**src/rtl/sc_reg_bank_pkg.sv**
```systemverilog
// Shared register-code map and width defaults for the register bank, source
// multiplexer and control unit.
package sc_reg_bank_pkg;

  localparam int DEF_DATAWIDTH_BUS           = 32;
  localparam int DEF_DATAWIDTH_REG_SELECTION = 4;
  localparam logic [31:0] DEF_PC_RESET_VALUE = 32'h0000_0000;

  typedef logic [3:0] reg_code_t;

  localparam reg_code_t REG_G0    = 4'b0000;
  localparam reg_code_t REG_G1    = 4'b0001;
  localparam reg_code_t REG_G2    = 4'b0010;
  localparam reg_code_t REG_G3    = 4'b0011;
  localparam reg_code_t REG_G4    = 4'b0100;
  localparam reg_code_t REG_G5    = 4'b0101;
  localparam reg_code_t REG_G6    = 4'b0110;
  localparam reg_code_t REG_G7    = 4'b0111;
  localparam reg_code_t REG_PC    = 4'b1000;
  localparam reg_code_t REG_TEMP0 = 4'b1001;
  localparam reg_code_t REG_TEMP1 = 4'b1010;
  localparam reg_code_t REG_TEMP2 = 4'b1011;
  localparam reg_code_t REG_TEMP3 = 4'b1100;
  localparam reg_code_t REG_IR    = 4'b1101;

  // g0 is hard-wired zero and codes above IR are unmapped.
  function automatic logic reg_code_writable(input reg_code_t code);
    return (code != REG_G0) && (code <= REG_IR);
  endfunction

endpackage

```
**src/rtl/sc_reg_word.sv**
```systemverilog
// One bank register: async active-low reset to a per-instance value, loads d
// when load is high.
import sc_reg_bank_pkg::*;

module sc_reg_word #(
  parameter int                 WIDTH       = DEF_DATAWIDTH_BUS,
  parameter logic [WIDTH-1:0]   RESET_VALUE = '0
) (
  input  logic             clk,
  input  logic             rst_n,
  input  logic             load,
  input  logic [WIDTH-1:0] d,
  output logic [WIDTH-1:0] q
);

  always_ff @(posedge clk or negedge rst_n) begin
    if (!rst_n) begin
      q <= RESET_VALUE;
    end else if (load) begin
      q <= d;
    end
  end

endmodule

```
**src/rtl/sc_reg_bank.sv**
```systemverilog
// Architectural register bank: g0-g7, PC, Temp0-Temp3, IR with one write port.
// PC fetch-advance is enabled by defining SC_REGBANK_PC_INC_EN.
import sc_reg_bank_pkg::*;

module sc_reg_bank #(
  parameter int                       DATAWIDTH_BUS           = DEF_DATAWIDTH_BUS,
  parameter int                       DATAWIDTH_REG_SELECTION = DEF_DATAWIDTH_REG_SELECTION,
  parameter logic [DATAWIDTH_BUS-1:0] PC_RESET_VALUE          = DEF_PC_RESET_VALUE,
  parameter logic [DATAWIDTH_BUS-1:0] PC_STEP                 = 4
) (
  input  logic                               SC_RegBANK_CLOCK_50,
  input  logic                               SC_RegBANK_RESET_InLow,
  input  logic                               SC_RegBANK_Write_In,
  input  logic [DATAWIDTH_REG_SELECTION-1:0] SC_RegBANK_WriteSel_In,
  input  logic [DATAWIDTH_BUS-1:0]           SC_RegBANK_WriteData_In,
  input  logic                               SC_RegBANK_PcInc_In,
  output logic [DATAWIDTH_BUS-1:0]           SC_RegBANK_g0_Out,
  output logic [DATAWIDTH_BUS-1:0]           SC_RegBANK_g1_Out,
  output logic [DATAWIDTH_BUS-1:0]           SC_RegBANK_g2_Out,
  output logic [DATAWIDTH_BUS-1:0]           SC_RegBANK_g3_Out,
  output logic [DATAWIDTH_BUS-1:0]           SC_RegBANK_g4_Out,
  output logic [DATAWIDTH_BUS-1:0]           SC_RegBANK_g5_Out,
  output logic [DATAWIDTH_BUS-1:0]           SC_RegBANK_g6_Out,
  output logic [DATAWIDTH_BUS-1:0]           SC_RegBANK_g7_Out,
  output logic [DATAWIDTH_BUS-1:0]           SC_RegBANK_PC_Out,
  output logic [DATAWIDTH_BUS-1:0]           SC_RegBANK_Temp0_Out,
  output logic [DATAWIDTH_BUS-1:0]           SC_RegBANK_Temp1_Out,
  output logic [DATAWIDTH_BUS-1:0]           SC_RegBANK_Temp2_Out,
  output logic [DATAWIDTH_BUS-1:0]           SC_RegBANK_Temp3_Out,
  output logic [DATAWIDTH_BUS-1:0]           SC_RegBANK_IR_Out,
  output logic                               SC_RegBANK_WriteErr_Out
);

  localparam int FIRST_IDX = int'(REG_G1);
  localparam int LAST_IDX  = int'(REG_IR);
  localparam int PC_IDX    = int'(REG_PC);

  logic [DATAWIDTH_BUS-1:0] word_q [FIRST_IDX:LAST_IDX];
  logic [DATAWIDTH_BUS-1:0] word_d [FIRST_IDX:LAST_IDX];
  logic                     word_ld [FIRST_IDX:LAST_IDX];

  always_comb begin
    for (int c = FIRST_IDX; c <= LAST_IDX; c++) begin
      word_ld[c] = SC_RegBANK_Write_In &&
                   (SC_RegBANK_WriteSel_In == DATAWIDTH_REG_SELECTION'(c));
      word_d[c]  = SC_RegBANK_WriteData_In;
    end
`ifdef SC_REGBANK_PC_INC_EN
    // An explicit write to PC takes priority over the fetch advance.
    if (SC_RegBANK_PcInc_In && !word_ld[PC_IDX]) begin
      word_ld[PC_IDX] = 1'b1;
      word_d[PC_IDX]  = word_q[PC_IDX] + PC_STEP;
    end
`endif
  end

`ifndef SC_REGBANK_PC_INC_EN
  logic unused_pcinc;
  assign unused_pcinc = SC_RegBANK_PcInc_In ^ (|PC_STEP);
`endif

  for (genvar c = FIRST_IDX; c <= LAST_IDX; c++) begin : g_word
    localparam logic [DATAWIDTH_BUS-1:0] RV = (c == PC_IDX) ? PC_RESET_VALUE : '0;
    sc_reg_word #(
      .WIDTH       (DATAWIDTH_BUS),
      .RESET_VALUE (RV)
    ) u_word (
      .clk   (SC_RegBANK_CLOCK_50),
      .rst_n (SC_RegBANK_RESET_InLow),
      .load  (word_ld[c]),
      .d     (word_d[c]),
      .q     (word_q[c])
    );
  end

  always_ff @(posedge SC_RegBANK_CLOCK_50 or negedge SC_RegBANK_RESET_InLow) begin
    if (!SC_RegBANK_RESET_InLow) begin
      SC_RegBANK_WriteErr_Out <= 1'b0;
    end else if (SC_RegBANK_Write_In) begin
      SC_RegBANK_WriteErr_Out <= !reg_code_writable(SC_RegBANK_WriteSel_In);
    end
  end

  assign SC_RegBANK_g0_Out    = '0;
  assign SC_RegBANK_g1_Out    = word_q[int'(REG_G1)];
  assign SC_RegBANK_g2_Out    = word_q[int'(REG_G2)];
  assign SC_RegBANK_g3_Out    = word_q[int'(REG_G3)];
  assign SC_RegBANK_g4_Out    = word_q[int'(REG_G4)];
  assign SC_RegBANK_g5_Out    = word_q[int'(REG_G5)];
  assign SC_RegBANK_g6_Out    = word_q[int'(REG_G6)];
  assign SC_RegBANK_g7_Out    = word_q[int'(REG_G7)];
  assign SC_RegBANK_PC_Out    = word_q[PC_IDX];
  assign SC_RegBANK_Temp0_Out = word_q[int'(REG_TEMP0)];
  assign SC_RegBANK_Temp1_Out = word_q[int'(REG_TEMP1)];
  assign SC_RegBANK_Temp2_Out = word_q[int'(REG_TEMP2)];
  assign SC_RegBANK_Temp3_Out = word_q[int'(REG_TEMP3)];
  assign SC_RegBANK_IR_Out    = word_q[LAST_IDX];

endmodule

```
**config.mk**
```make
export PLATFORM = ihp-sg13g2
export DESIGN_NAME = sc_reg_bank
export DESIGN_NICKNAME = d
export VERILOG_FILES = /design/src/rtl/sc_reg_bank_pkg.sv /design/src/rtl/sc_reg_word.sv /design/src/rtl/sc_reg_bank.sv
export SDC_FILE = /design/constraint.sdc
export NUM_CORES = 1
export LEC_CHECK = 0
export CAP_MARGIN = 20
export CELL_PAD_IN_SITES_DETAIL_PLACEMENT = 0
export CELL_PAD_IN_SITES_GLOBAL_PLACEMENT = 2
export CORE_MARGIN = 22
export CORE_UTILIZATION = 46
export DETAILED_ROUTE_END_ITERATION = 8
export DONT_BUFFER_PORTS = 1
export PLACE_DENSITY_LB_ADDON = 0.2
export SYNTH_ARGS = -nofsm -noshare
export SYNTH_HDL_FRONTEND = slang
export SYNTH_HIERARCHICAL = 1
export SYNTH_SLANG_ARGS = --single-unit
```
**constraint.sdc**
```tcl
create_clock -name SC_RegBANK_CLOCK_50 -period 1.3 [get_ports SC_RegBANK_CLOCK_50]
set_input_delay 0.26 -clock SC_RegBANK_CLOCK_50 [delete_from_list [all_inputs] [get_ports SC_RegBANK_CLOCK_50]]
set_output_delay 0.26 -clock SC_RegBANK_CLOCK_50 [all_outputs]
set_load 0.01 [all_outputs]
```
**ihp-sg13g2_excerpts/config.mk**
```make
# Excerpt of ihp-sg13g2/config.mk
# A value set with ?= is a default, which the design's own settings replace.
export DONT_USE_CELLS += \
sg13g2_lgcp_1 \
sg13g2_sighold \
sg13g2_slgcp_1 \
sg13g2_dfrbp_2
export CORE_MARGIN ?= 17.5
export PLACE_DENSITY ?= 0.65
export MIN_ROUTING_LAYER    ?= Metal2
export MAX_ROUTING_LAYER    ?= Metal5
```
**ihp-sg13g2_excerpts/tech.lef**
```lef
# Excerpt of ihp-sg13g2/lef/sg13g2_tech.lef
LAYER Metal2
  TYPE ROUTING ;
  DIRECTION VERTICAL ;
  PITCH 0.48 ;
  WIDTH 0.20 ;
END Metal2
LAYER Metal3
  TYPE ROUTING ;
  DIRECTION HORIZONTAL ;
  PITCH 0.42 ;
  WIDTH 0.20 ;
END Metal3
LAYER Metal4
  TYPE ROUTING ;
  DIRECTION VERTICAL ;
  PITCH 0.48 ;
  WIDTH 0.20 ;
END Metal4
LAYER Metal5
  TYPE ROUTING ;
  DIRECTION HORIZONTAL ;
  PITCH 0.42 ;
  WIDTH 0.20 ;
END Metal5
# Excerpt of ihp-sg13g2/lef/sg13g2_stdcell.lef
SITE CoreSite
  CLASS CORE ;
  SIZE 0.48 BY 3.78 ;
END CoreSite
```
**ihp-sg13g2_excerpts/setRC.tcl**
```tcl
# Excerpt of ihp-sg13g2/setRC.tcl
# Resistance in kohm and capacitance in pF, per um of wire. Final timing uses extracted values instead.
set_layer_rc -layer Metal2 -resistance 2.53519E-03 -capacitance 1.69121E-04
set_layer_rc -layer Metal3 -resistance 1.54329E-03 -capacitance 1.82832E-04
set_layer_rc -layer Metal4 -resistance 6.31424E-04 -capacitance 1.66454E-04
set_layer_rc -layer Metal5 -resistance 6.84051E-04 -capacitance 8.57431E-05
set_wire_rc -signal -resistance 2.07259E-03 -capacitance 1.73072E-04
set_wire_rc -clock -resistance 2.48603E-03 -capacitance 1.44812E-04
```
**ihp-sg13g2_excerpts/cells.lib**
```liberty
/* Excerpt of the cell library that the flow read, with its values unchanged. Cells: for some kinds
   of gate, the type with the most instances after synthesis of the first run. It also covers part
   of the worst setup path after layout of the first run. Delay tables are given for some arcs of
   that path. Everything else is left out. */
/* ihp-sg13g2/lib/sg13g2_stdcell_typ_1p20V_25C.lib */
library (sg13g2_stdcell_typ_1p20V_25C) {
  delay_model : table_lookup;
  capacitive_load_unit (1,pf);
  leakage_power_unit : "1pW";
  time_unit : "1ns";
  voltage_unit : "1V";
  nom_temperature : 25;
  nom_voltage : 1.2;
  operating_conditions (sg13g2_stdcell_typ_1p20V_25C) {
    process : 1;
    temperature : 25;
    voltage : 1.2;
  }
  lu_table_template (TIMING_DELAY_7x7ds1) {
    variable_1 : input_net_transition;
    variable_2 : total_output_net_capacitance;
  }
  cell (sg13g2_buf_16) {
    area : 45.36;
    cell_leakage_power : 1385.39;
    pin (X) {
      direction : "output";
      function : "A";
      max_capacitance : 4.8;
    }
    pin (A) {
      direction : "input";
      capacitance : 0.0170499;
    }
  }
  cell (sg13g2_buf_2) {
    area : 9.072;
    pin (X) {
      direction : "output";
      function : "A";
      max_capacitance : 0.6;
      timing () {
        related_pin : "A";
        timing_sense : positive_unate;
        timing_type : combinational;
        cell_rise (TIMING_DELAY_7x7ds1) {
          index_1 ("0.0186, 0.0966, 0.174, 0.3294, 0.6408, 1.263, 2.5074");
          index_2 ("0.001, 0.0468, 0.078, 0.1296, 0.216, 0.36, 0.6");
          values ( \
            "0.0560683, 0.126202, 0.169967, 0.241918, 0.362315, 0.562233, 0.895548", \
            "0.0935084, 0.164723, 0.20844, 0.280341, 0.400506, 0.601202, 0.934418", \
            "0.117733, 0.190429, 0.234213, 0.306203, 0.42641, 0.626761, 0.960431", \
            "0.152792, 0.229717, 0.272788, 0.344359, 0.46425, 0.664215, 0.997503", \
            "0.200937, 0.287749, 0.330368, 0.401223, 0.520785, 0.719891, 1.05289", \
            "0.26609, 0.368462, 0.411913, 0.48229, 0.601108, 0.800279, 1.13212", \
            "0.354724, 0.48041, 0.528316, 0.600564, 0.719995, 0.917843, 1.24889" \
          );
        }
      }
    }
    pin (A) {
      direction : "input";
      capacitance : 0.00261926;
    }
  }
  cell (sg13g2_dfrbpq_1) {
    area : 48.9888;
    cell_leakage_power : 510.516;
    pin (Q) {
      direction : "output";
      function : "IQ";
      max_capacitance : 0.3;
    }
    pin (CLK) {
      direction : "input";
      capacitance : 0.00276968;
    }
    pin (D) {
      direction : "input";
      capacitance : 0.00141962;
    }
    pin (RESET_B) {
      direction : "input";
      capacitance : 0.00508666;
    }
    ff (IQ,IQN) {
      clear : "RESET_B'";
      clocked_on : "CLK";
      next_state : "D";
    }
  }
  cell (sg13g2_mux2_1) {
    area : 18.144;
    cell_leakage_power : 246.339;
    pin (X) {
      direction : "output";
      function : "(!S*A0)+(S*A1)";
      max_capacitance : 0.3;
    }
    pin (A0) {
      direction : "input";
      capacitance : 0.00278055;
    }
    pin (A1) {
      direction : "input";
      capacitance : 0.00288461;
    }
    pin (S) {
      direction : "input";
      capacitance : 0.00505031;
    }
  }
  cell (sg13g2_nand3_1) {
    area : 9.072;
    pin (Y) {
      direction : "output";
      function : "!(A*B*C)";
      max_capacitance : 0.3;
      timing () {
        related_pin : "C";
        timing_sense : negative_unate;
        timing_type : combinational;
        cell_fall (TIMING_DELAY_7x7ds1) {
          index_1 ("0.0186, 0.0966, 0.174, 0.3294, 0.6408, 1.263, 2.5074");
          index_2 ("0.001, 0.0234, 0.039, 0.0648, 0.108, 0.18, 0.3");
          values ( \
            "0.0571511, 0.192513, 0.285443, 0.439264, 0.696317, 1.12471, 1.839", \
            "0.0828929, 0.223763, 0.317191, 0.471129, 0.728545, 1.15743, 1.87152", \
            "0.099889, 0.250183, 0.344842, 0.499122, 0.756678, 1.18554, 1.8998", \
            "0.123249, 0.295429, 0.395541, 0.55316, 0.811579, 1.24064, 1.95658", \
            "0.153729, 0.37037, 0.482429, 0.65214, 0.919915, 1.35218, 2.06685", \
            "0.191117, 0.4857, 0.621321, 0.817591, 1.11162, 1.56554, 2.29138", \
            "0.248953, 0.650458, 0.832689, 1.07665, 1.42319, 1.93123, 2.70611" \
          );
        }
      }
    }
    pin (A) {
      direction : "input";
      capacitance : 0.00287977;
    }
    pin (B) {
      direction : "input";
      capacitance : 0.00300949;
    }
    pin (C) {
      direction : "input";
      capacitance : 0.00297917;
    }
  }
}
```
After elaboration in Yosys (flattened, before gate mapping)
Index checks and enable logic that the tools add are counted.
W data, S select, Z words.
{"block": "totals", "inputBits": 40, "wordCells": 44, "out_inout_bits": 449, "ff_bits": 417}
{"block": "op_classes", "n_lt_le_gt_ge": 1, "n_eq_ne": 13, "n_reduce_logical": 16}
{"operator": "$eq A4 B4 Y1 const B", "n": 6}
{"operator": "$eq A4 B3 Y1 const B", "n": 4}
{"operator": "$logic_and A1 B1 Y1", "n": 14}
{"operator": "$eq A4 B2 Y1 const B", "n": 2}
{"operator": "$eq A4 B1 Y1 const B", "n": 1}
{"operator": "$le A4 B4 Y1 const B", "n": 1}
{"operator": "$reduce_bool A4 Y1", "n": 1}
{"operator": "$logic_not A1 Y1", "n": 1}

Longest topological paths before layout
Gate-level depths: netlist of the first run.
{"block": "logic_depth", "ltp_word": 3, "ltp_mapped": 6, "ltp_nobuf": 3}

Modules after synthesis
The synthesis of the first run kept the hierarchy.
{"mod": "sc_reg_word", "cells_each": 68, "area_per_inst_um2": 2333.3, "n_inst": 13}
{"mod": "sc_reg_bank", "cells_each": 59, "area_per_inst_um2": 537.1, "n_inst": 1}

Worst setup path before layout of the first run
OpenSTA, ideal clock, no wires.
{"block": "synth_path", "path_type": "input-to-reg", "start": "input port SC_RegBANK_WriteSel_In[0]", "end": "register g_word[3].u_word.q[0]", "setup_ps": 122, "setup_slack_ps": 156, "path_stages": 6, "required_ps": 1178, "n_path_buf": 3, "t_arrival_ps": 1022, "cell_sequence": "buf_8 > nand3_1 > nor3_1 > buf_16 > buf_16 > mux2_1"}
{"element": "from (decl)", "line_no": "sc_reg_bank.sv:14", "rtl": "input logic [DATAWIDTH_REG_SELECTION-1:0] SC_RegBANK_WriteSel_In,"}
{"element": "to (signal assigned)", "line_no": "sc_reg_word.sv:18", "rtl": "q <= RESET_VALUE;"}
{"element": "to (signal assigned)", "line_no": "sc_reg_word.sv:20", "rtl": "q <= d;"}
{"element": "to (decl)", "line_no": "sc_reg_word.sv:13", "rtl": "output logic [WIDTH-1:0] q"}

Use of the excerpt's cells after synthesis of the first run
{"cell": "dfrbpq_1", "n": 417, "total_area_um2": 20428.3}
{"cell": "mux2_1", "n": 390, "total_area_um2": 7076.2}
{"cell": "buf_16", "n": 52, "total_area_um2": 2358.7}
{"cell": "nand3_1", "n": 1, "total_area_um2": 9.1}
{"cell": "other types (14)", "n": 83, "total_area_um2": 997.9}
{"cell": "all cells", "n": 943, "total_area_um2": 30870.2}

Slew, load and delay along the final worst setup path of the first run
Extracted parasitics: loads include the wires, and delays are computed at the effective capacitance, not at the whole load.
{"block": "layout_path_start", "path_type": "input-to-reg", "input_arrival_ns": 0.2600}
{"cell": "nand3_1", "arc": "C to Y", "edge_in_out": "rise to fall", "wire_delay_in_ns": 0.0018, "in_slew_ns": 0.0035, "load_cap_pF": 0.0125, "cell_delay_ns": 0.1212, "out_arrival_ns": 0.3829}
{"cell": "nor3_1", "arc": "C to Y", "edge_in_out": "fall to rise", "wire_delay_in_ns": 0.0001, "in_slew_ns": 0.1209, "load_cap_pF": 0.0208, "cell_delay_ns": 0.2707, "out_arrival_ns": 0.6537}
{"cell": "buf_2", "arc": "A to X", "edge_in_out": "rise to rise", "wire_delay_in_ns": 0.0006, "in_slew_ns": 0.2922, "load_cap_pF": 0.0756, "cell_delay_ns": 0.2588, "out_arrival_ns": 0.9131}
{"cell": "buf_8", "arc": "A to X", "edge_in_out": "rise to rise", "wire_delay_in_ns": 0.0027, "in_slew_ns": 0.1606, "load_cap_pF": 0.0682, "cell_delay_ns": 0.1402, "out_arrival_ns": 1.0560}
{"cell": "mux2_1", "arc": "S to X", "edge_in_out": "rise to fall", "wire_delay_in_ns": 0.0010, "in_slew_ns": 0.0506, "load_cap_pF": 0.0023, "cell_delay_ns": 0.1561, "out_arrival_ns": 1.2131}
{"block": "layout_path_end", "t_arrival_ns": 1.2131, "required_ns": 1.5221, "setup_slack_ns": 0.3090}

==> run summary, run 1 <==
Clock Latency Late Sink: 0.35 ns
Commonest cells post-synth: 417 x dfrbpq_1, 390 x mux2_1, 52 x buf_16
Combinational Power Share: 5.1%
Slew @ Worst Pin: 0.695 ns
required time of the worst setup path: 1.52 ns
NetSw: 6.54 mW
VDD IR-drop max: 10.3 mV
WHS: 0.0419 ns
Mapped Cells: 943
DIE HEIGHT: 303 um
total number of vias: 7,941
Post-Route Skew: 0 ns
clk buf depth: 3
PD cells: 1090 nW/um^2
first-pass GRT wire length: 89.5 mm
Die Area: 91,800 sq um
Distinct cells, synth: 18
Setup-failing EPs final: 0
WL Metal3: 33.3 mm
Antenna Cells: 0
fin. max-slew vios: 0
unrepaired setup endpoints after global routing: yes
CTS tree: done
synthesized area: 30,900 sq um
drt first pass iters: 4
post-DR wirelength/cell: 63.6 um
gr ovfl total: 0
worst stage delay on the critical path: 0.27 ns
cell internal pwr: 29.4 mW
FP Rows: 68
Die Width: 303 um
#FFs+latches synth: 417
Hold Vio Cnt, Final: 0
CTS Sinks: 417
Highest Clock Rate: 1.01 GHz
Critical Path Source Type: input port
sequential element share of the synthesized area: 66.2%
Ports: 489
pre-CTS setup slack: -0.144 ns
Initial Util: 46.4%
worst-path cell chain: nand3_1, nor3_1, buf_2, buf_8, mux2_1
Ys Warns: 16
largest net degree at the start of global routing: 418
IO Port Bufs: 0
top post-synthesis cells by area: dfrbpq_1 66%, mux2_1 23%, buf_16 7.6%
DR vias/cell: 7.42
number of global-route vias before repair: 8,401
Synth Area per Inst: 32.7 sq um
wire length on Metal2: 34.5 mm
clock slew at the register clock pins of the worst setup and hold paths: 0.03 ns
crit path time final: 0.991 ns
initial antenna violation count: 0
drt total wl: 68.1 mm
postcts setup bufs: 0
Setup crit end kind: register
clock network fraction of total power: 29.2%
1st-iter DRT viols: 392
# Taps: 0
DP HPWL: 48.3 mm
Hold Crit Class: in2reg
fin nets: 1,107
post-CTS sizing: 0
Clock H-tree levels: 3
most frequent cell after synthesis: dfrbpq_1
Final ANT Viol Nets: 0
sw frac: 18.2%
Arrival @ worst endpoint: 1.21 ns
critical path class: in2reg
failing checks: fanout limit
layout cell share with drive strength beyond 1: 14.3%
root buf cell: buf_8
Area Growth Syn to Fin: 6.91%
relative slew slack: 72.3%
Num CTS Buffers: 62
routability cong.: 0.602
leak pwr: 2400 nW
Final WS setup: 0.309 ns
GRT Total Usage: 9.15%
setup TNS: 0 ns
Final period util: 76.2%
drt drc: 0
max-fanout violation count: 1
area leader, netlist: dfrbpq_1
run status: finished with violations
Synth top area share: 66.2%
max-cap violation count: 0
total core area: 66,500 sq um
top_reg_cell synth: dfrbpq_1
Seq pwr share: 65.7%
critical path's slowest cell: nor3_1
CP max FO: 9
Fillers: 3,293
DR WL Metal4: 343 um
-- kinds of logic (layout without fill, tap and decap cells) --
kind of cell           after synthesis  count (layout)  synth area share [%]
other                                1              32                0.0235
muxes                              416             416                  24.6
and+or+nand+nor                     23              23                 0.699
buffers and inverters               85             181                  8.47
DFF                                417             417                  66.2
AOI/OAI and AO/OA                    1               1                0.0294
-- layer usage --
layer / part of all wire, % / global-route usage, %
Metal5: 0 / 0
Metal4: 0.50 / 0
Metal3: 49 / 16.0
Metal2: 51 / 21.1
-- path summary, 6_finish.rpt --
check,startpoint,to,slack (ns),cells past startpoint
setup reg to reg,SC_RegBANK_WriteErr_Out$_DFFE_PN0P_,SC_RegBANK_WriteErr_Out$_DFFE_PN0P_,0.74,3
hold reg to reg,g_word[9].u_word/q[6]$_DFFE_PN0P_,g_word[9].u_word/q[6]$_DFFE_PN0P_,0.35,1
hold / removal,SC_RegBANK_WriteData_In[18],g_word[9].u_word/q[18]$_DFFE_PN0P_,0.04,1
min in group asynchronous,SC_RegBANK_RESET_InLow,g_word[4].u_word/q[8]$_DFFE_PN0P_,0.11,0
setup / recovery,SC_RegBANK_WriteSel_In[0],g_word[3].u_word/q[21]$_DFFE_PN0P_,0.31,5
max in group asynchronous,SC_RegBANK_RESET_InLow,g_word[9].u_word/q[29]$_DFFE_PN0P_,0.74,0
-- area by class of cell --
cell class                 instances  area, sq um  area share [%]
timing repair buffer             114         1720            5.21
clock buffer                      66         2800            8.48
sequential                       417        20400            61.9
tie                               32          232           0.704
clock inverter                     1         5.44          0.0165
multi-input combinational        440         7820            23.7
-- power by group through the flow --
stage	registers [mW]	clock network [mW]	logic, mW
5_1_grt	24.1	11.0	2.01
2_1_floorplan	22.6	0	1.72
3_3_place_gp	23.9	0	1.69
3_5_place_dp	23.9	0	1.77
4_1_cts	23.8	10.6	1.71
6_report	23.7	10.5	1.84
-- sequential cells by signal, indices dropped and copies added (netlist names) --
name                     count
g_word.u_word/q            416
SC_RegBANK_WriteErr_Out      1
-- worst max-delay path, delay by kind of cell --
family | cells | cell delay, ns
buffers and inverters | 2 | 0.40
muxes | 1 | 0.16
and+or+nand+nor | 2 | 0.39
-- layout by cell type (no fill, tap or decap), drive strengths merged, types with 2 or more instances in the layout --
cell type	netlist	final
dfrbpq	417	417
mux2	416	416
buf	85	141
dlygate4sd3	0	39
tielo	1	32
nor3	7	7
nor2	5	5
nand2b	4	4
nand2	2	2
nor4	2	2
-- timing repair --
action                     4_1_cts  5_1_grt
hold buffers                     0       39
hold endpoints to repair         0       77
setup endpoints to repair        0      195
-- per-stage QoR --
step | power (mW) | instances | utilization [%] | area [sq um]
3_3_place_gp | 25.6 | 964 | 44.5 | 29600
4_1_cts | 36.1 | 1031 | 48.7 | 32400
3_5_place_dp | 25.7 | 964 | 44.5 | 29600
6_report | 36.0 | 1070 | 49.6 | 33000
2_1_floorplan | 24.3 | 974 | - | 31100
5_1_grt | 37.1 | 1070 | 49.6 | 33000
Power figures use the tool's default switching activity.
==> run 2: changes to the inputs <==
- CORE_UTILIZATION: 46 -> 41
- clock period: 1.3 -> 0.9 ns (I/O delays scaled with it)
==> run summary, run 2 (same netlist as run 1, synthesis figures left out) <==
run status: finished with violations
failing checks: hold timing, fanout limit
clock slew at the register clock pins of the worst setup and hold paths: 0.03 ns
total number of vias: 8,232
biggest regs: g_word.u_word/q x416, SC_RegBANK_WriteErr_Out x1
required time of the worst setup path: 1.13 ns
total core area: 74,600 sq um
drt first pass iters: 4
CTS Sinks: 417
Die Width: 318 um
Initial Util: 41.4%
Area Growth Syn to Fin: 11.4%
clk buf depth: 3
Hold Crit Class: in2async
Critical Path Source Type: input port
PD cells: 1530 nW/um^2
root buf cell: buf_8
largest net degree at the start of global routing: 418
1st-iter DRT viols: 469
CTS tree: done
Final period util: 99.1%
postcts setup bufs: 0
CP max FO: 8
Post-Route Skew: 0 ns
IO Port Bufs: 0
R2R Path End: SC_RegBANK_WriteErr_Out$_DFFE_PN0P_
largest reg by FF count: g_word.u_word/q
initial antenna violation count: 0
Final ANT Viol Nets: 0
Clock Latency Late Sink: 0.35 ns
layout cell share with drive strength beyond 1: 15.5%
commonest non-fill, non-tap cell in the layout: dfrbpq_1
FP Rows: 72
relative slew slack: 81.9%
max-fanout violation count: 2
Arrival @ worst endpoint: 1.12 ns
R2R cell count: 3
Die Area: 101,000 sq um
DIE HEIGHT: 318 um
drt drc: 0
Fillers: 3,888
Ports: 489
fin nets: 1,193
Highest Clock Rate: 1.12 GHz
Layout Utilization: 46.1%
max reg flops: 416
number of global-route vias before repair: 8,663
post-DR wirelength/cell: 63.5 um
Crit. Startpoint: SC_RegBANK_WriteData_In[20]
Slew @ Worst Pin: 0.454 ns
routability cong.: 0.592
GRT Total Usage: 8.70%
Num CTS Buffers: 62
worst setup path end: g_word[7].u_word/q[20]$_DFFE_PN0P_
DR vias/cell: 7.12
gr ovfl total: 0
Setup crit end kind: register
unrepaired setup endpoints after global routing: no
DP HPWL: 50.2 mm
Setup-failing EPs final: 0
most frequent cells in the layout: 417 x dfrbpq_1, 390 x mux2_1, 82 x buf_1
Antenna Cells: 0
FF-to-FF setup slack: 0.30 ns
WHS: -0.0464 ns
VDD IR-drop max: 22.9 mV
Hold Vio Cnt, Final: 24
Clock H-tree levels: 3
crit path time final: 0.892 ns
leak pwr: 2840 nW
# Taps: 0
fin. max-slew vios: 0
critical path class: in2reg
R2R Path Start: SC_RegBANK_WriteErr_Out$_DFFE_PN0P_
Tot Pwr: 52.6 mW
max-cap violation count: 0
first-pass GRT wire length: 93.3 mm
drt total wl: 73.4 mm
## run 2: timing repair
action,CTS,global route
cloned,0,1
gates resized for setup,0,3
endpoints found under the setup margin,32,337
endpoints found under the hold margin,417,2
hold buffers,35,2
## run 2: how the worst min path moves through the flow
stage | endpoint | cells past startpoint
2_1_floorplan | SC_RegBANK_WriteErr_Out$_DFFE_PN0P_ | 0
3_3_place_gp | g_word[6].u_word/q[23]$_DFFE_PN0P_ | 1
3_5_place_dp | g_word[4].u_word/q[25]$_DFFE_PN0P_ | 1
4_1_cts | SC_RegBANK_WriteErr_Out$_DFFE_PN0P_ | 3
5_1_grt | g_word[3].u_word/q[8]$_DFFE_PN0P_ | 0
6_report | g_word[3].u_word/q[8]$_DFFE_PN0P_ | 0
## run 2: report_power, final
group | total (mW) | switching [mW] | internal [mW]
combinational | 3.19 | 0.972 | 2.22
clock | 15.2 | 5.37 | 9.87
sequential | 34.2 | 3.63 | 30.5
total | 52.6 | 9.97 | 42.6
## run 2: layout make-up
| class | instances | area, sq um | area share [%] |
|---|---|---|---|
| Multi-Input combinational cell | 440 | 7850 | 22.8 |
| Tie cell | 32 | 232 | 0.675 |
| Clock buffer | 66 | 2800 | 8.14 |
| Clock inverter | 1 | 5.44 | 0.0158 |
| Timing Repair Buffer | 200 | 3080 | 8.95 |
| Sequential cell | 417 | 20400 | 59.4 |
## run 2: worst max-delay path, stage by stage
cell	delay, ns
dlygate4sd3_1	0.34
buf_1	0.21
buf_1	0.25
mux2_1	0.14
## run 2: metal layers
| layer | track usage [%] | up-vias | wire [um] |
|---|---|---|---|
| Metal5 | 0 | - | 0 |
| Metal4 | 0.0795 | 0 | 846 |
| Metal3 | 15.0 | 69 | 35600 |
| Metal2 | 20.3 | 4109 | 37000 |
| Metal1 | - | 4054 | - |
## run 2: per-stage QoR
| step | instances | setup WS, ns | area, sq um | TNS (ns) |
|---|---|---|---|---|
| global route | 1156 | 0.00585 | 34400 | 0 |
| finish | 1156 | 0.00782 | 34400 | 0 |
| detailed placement | 987 | -0.331 | 30400 | -128.33 |
| CTS | 1089 | -0.0328 | 33800 | -0.639 |
| global placement | 987 | -0.310 | 30400 | -123.10 |
| floorplan | 974 | -0.125 | 31100 | -38.83 |
==> run 3: changes to the inputs <==
--- a/constraint.sdc
+++ b/constraint.sdc
@@ -3,2 +3,2 @@
 set_output_delay 0.18 -clock SC_RegBANK_CLOCK_50 [all_outputs]
-set_load 0.01 [all_outputs]
+set_load 0.1 [all_outputs]
==> run summary, run 3 (same netlist as run 1, synthesis figures left out) <==
Seq pwr share: 41.8%
drt first pass iters: 4
max-cap violation count: 0
Setup-failing EPs final: 72
gr ovfl total: 0
Metal2 GRT Util: 23.1%
placed cells: 1,400
layout cell share with drive strength beyond 1: 48.8%
routing usage on Metal3: 15.9%
max reg flops: 416
GR Util Metal4: 0%
DP HPWL: 52.5 mm
fin cells: 1,745
Initial Util: 41.4%
clk buf depth: 3
total number of vias: 10,800
Highest Clock Rate: 1.08 GHz
post-DR wirelength/cell: 50.4 um
Clock Latency Late Sink: 0.35 ns
Clock H-tree levels: 3
busiest metal layer after global routing: Metal2
Setup crit end kind: async pin
setup TNS: -1.03 ns
DIE HEIGHT: 318 um
run status: finished with violations
Fillers: 2,768
number of global-route vias before repair: 10,900
Hold Crit Class: in2async
R2R cell count: 2
Area Growth Syn to Fin: 62.4%
Num CTS Buffers: 62
Ports: 489
1st-iter DRT viols: 594
NetSw: 26.8 mW
IO Port Bufs: 0
Die Width: 318 um
leak pwr: 2310 nW
sw frac: 32.6%
largest reg by FF count: g_word.u_word/q
FF-to-FF setup slack: 0.29 ns
Die Area: 101,000 sq um
clock network fraction of total power: 18.6%
clock slew at the register clock pins of the worst setup and hold paths: 0.03 ns
total core area: 74,600 sq um
CP max FO: 417
fin. max-slew vios: 0
largest net degree at the start of global routing: 418
crit path time final: 0.926 ns
cell internal pwr: 55.5 mW
register area: 20,900 sq um
root buf cell: buf_8
Post-Route Skew: 0 ns
Final WS setup: -0.0257 ns
max-fanout violation count: 0
R2R Path End: g_word[7].u_word/q[18]$_DFFE_PN0P_
biggest regs: g_word.u_word/q x416, SC_RegBANK_WriteErr_Out x1
# Taps: 0
initial antenna violation count: 0
first-pass GRT wire length: 106 mm
GRT Total Usage: 9.57%
DR vias/cell: 6.20
Combinational Power Share: 39.5%
CTS tree: done
FP Rows: 72
routability cong.: 0.595
Critical Path Source Type: input port
R2R Path Start: g_word[7].u_word/q[18]$_DFFE_PN0P_
Hold Vio Cnt, Final: 1
VDD IR-drop max: 44.2 mV
required time of the worst setup path: 0.83 ns
unrepaired setup endpoints after global routing: yes
Antenna Cells: 0
Final period util: 103%
drt drc: 0
CTS Sinks: 417
Slew @ Worst Pin: 1.35 ns
commonest non-fill, non-tap cell in the layout: mux2_1
critical path class: in2async
most frequent cells in the layout: 390 x mux2_1, 268 x buf_16, 263 x buf_8
Arrival @ worst endpoint: 0.85 ns
fin nets: 1,782
PD cells: 1640 nW/um^2
WHS: -0.00765 ns
Final ANT Viol Nets: 0
drt total wl: 87.9 mm
failing checks: hold timing, setup timing
relative slew slack: 46.2%
area of the multi-input gates: 7850 sq um
## run 3: cell types whose count changed in the layout (fill, tap and decap cells not counted)
cell,change
buf_1,+176
buf_16,+200
buf_2,+2
buf_4,+8
buf_8,+205
dfrbpq_1,-257
dfrbpq_2,+257
dlygate4sd2_1,+1
dlygate4sd3_1,-3
## run 3: per-stage QoR
step                instance area [sq um]  total power [mW]  setup WS, ns  hold slack [ns]  util (%)
global route                        50100              83.9        -0.529           0.0221      67.2
global placement                    34000              53.7        -0.285            0.307      45.6
CTS                                 44600              77.3       -0.0242          0.00769      59.8
floorplan                           31100              49.2        -0.129            0.277         -
detailed placement                  34000              53.8        -0.437            0.308      45.6
finish                              50100              82.3       -0.0257         -0.00765      67.2
## run 3: final cells by class
cell class	instances	share of cell area, %
Clock buffer	66	5.58
Clock inverter	1	0.0109
Multi-Input combinational cell	440	15.6
Sequential cell	417	41.7
Tie cell	32	0.463
Timing Repair Buffer	789	36.6
## run 3: layer usage
metal / wire (um) / vias up
Metal5: 0 / -
Metal4: 1560 / 0
Metal3: 38400 / 143
Metal2: 48000 / 5470
Metal1: - / 5213
## run 3: worst max-delay path by stage
stage / from / end / slack [ns] / cells past startpoint
3_5_place_dp: SC_RegBANK_RESET_InLow / g_word[11].u_word/q[19]$_DFFE_PN0P_ / -0.44 / 0
3_3_place_gp: SC_RegBANK_WriteSel_In[3] / g_word[4].u_word/q[28]$_DFFE_PN0P_ / -0.29 / 5
6_report: SC_RegBANK_RESET_InLow / g_word[7].u_word/q[2]$_DFFE_PN0P_ / -0.03 / 0
5_1_grt: SC_RegBANK_RESET_InLow / g_word[10].u_word/q[19]$_DFFE_PN0P_ / -0.53 / 0
4_1_cts: g_word[2].u_word/q[29]$_DFFE_PN0P_ / SC_RegBANK_g2_Out[29] / -0.02 / 1
2_1_floorplan: SC_RegBANK_WriteSel_In[0] / g_word[5].u_word/q[0]$_DFFE_PN0P_ / -0.13 / 6
## run 3: power groups by stage
stage | Combinational [mW] | Sequential (mW) | Clock, mW
6_report | 32.5 | 34.4 | 15.3
5_1_grt | 33.2 | 34.7 | 16.0
4_1_cts | 28.2 | 33.8 | 15.3
3_5_place_dp | 21.5 | 32.3 | 0
3_3_place_gp | 21.4 | 32.3 | 0
2_1_floorplan | 2.78 | 46.4 | 0
## run 3: what timing repair did
| item | 4_1_cts | 5_1_grt |
|---|---|---|
| setup buffers | 21 | 159 |
| endpoints found under the hold margin | 417 | 0 |
| resized for setup | 1114 | 186 |
| endpoints found under the setup margin | 417 | 489 |
| hold buffers | 35 | 0 |
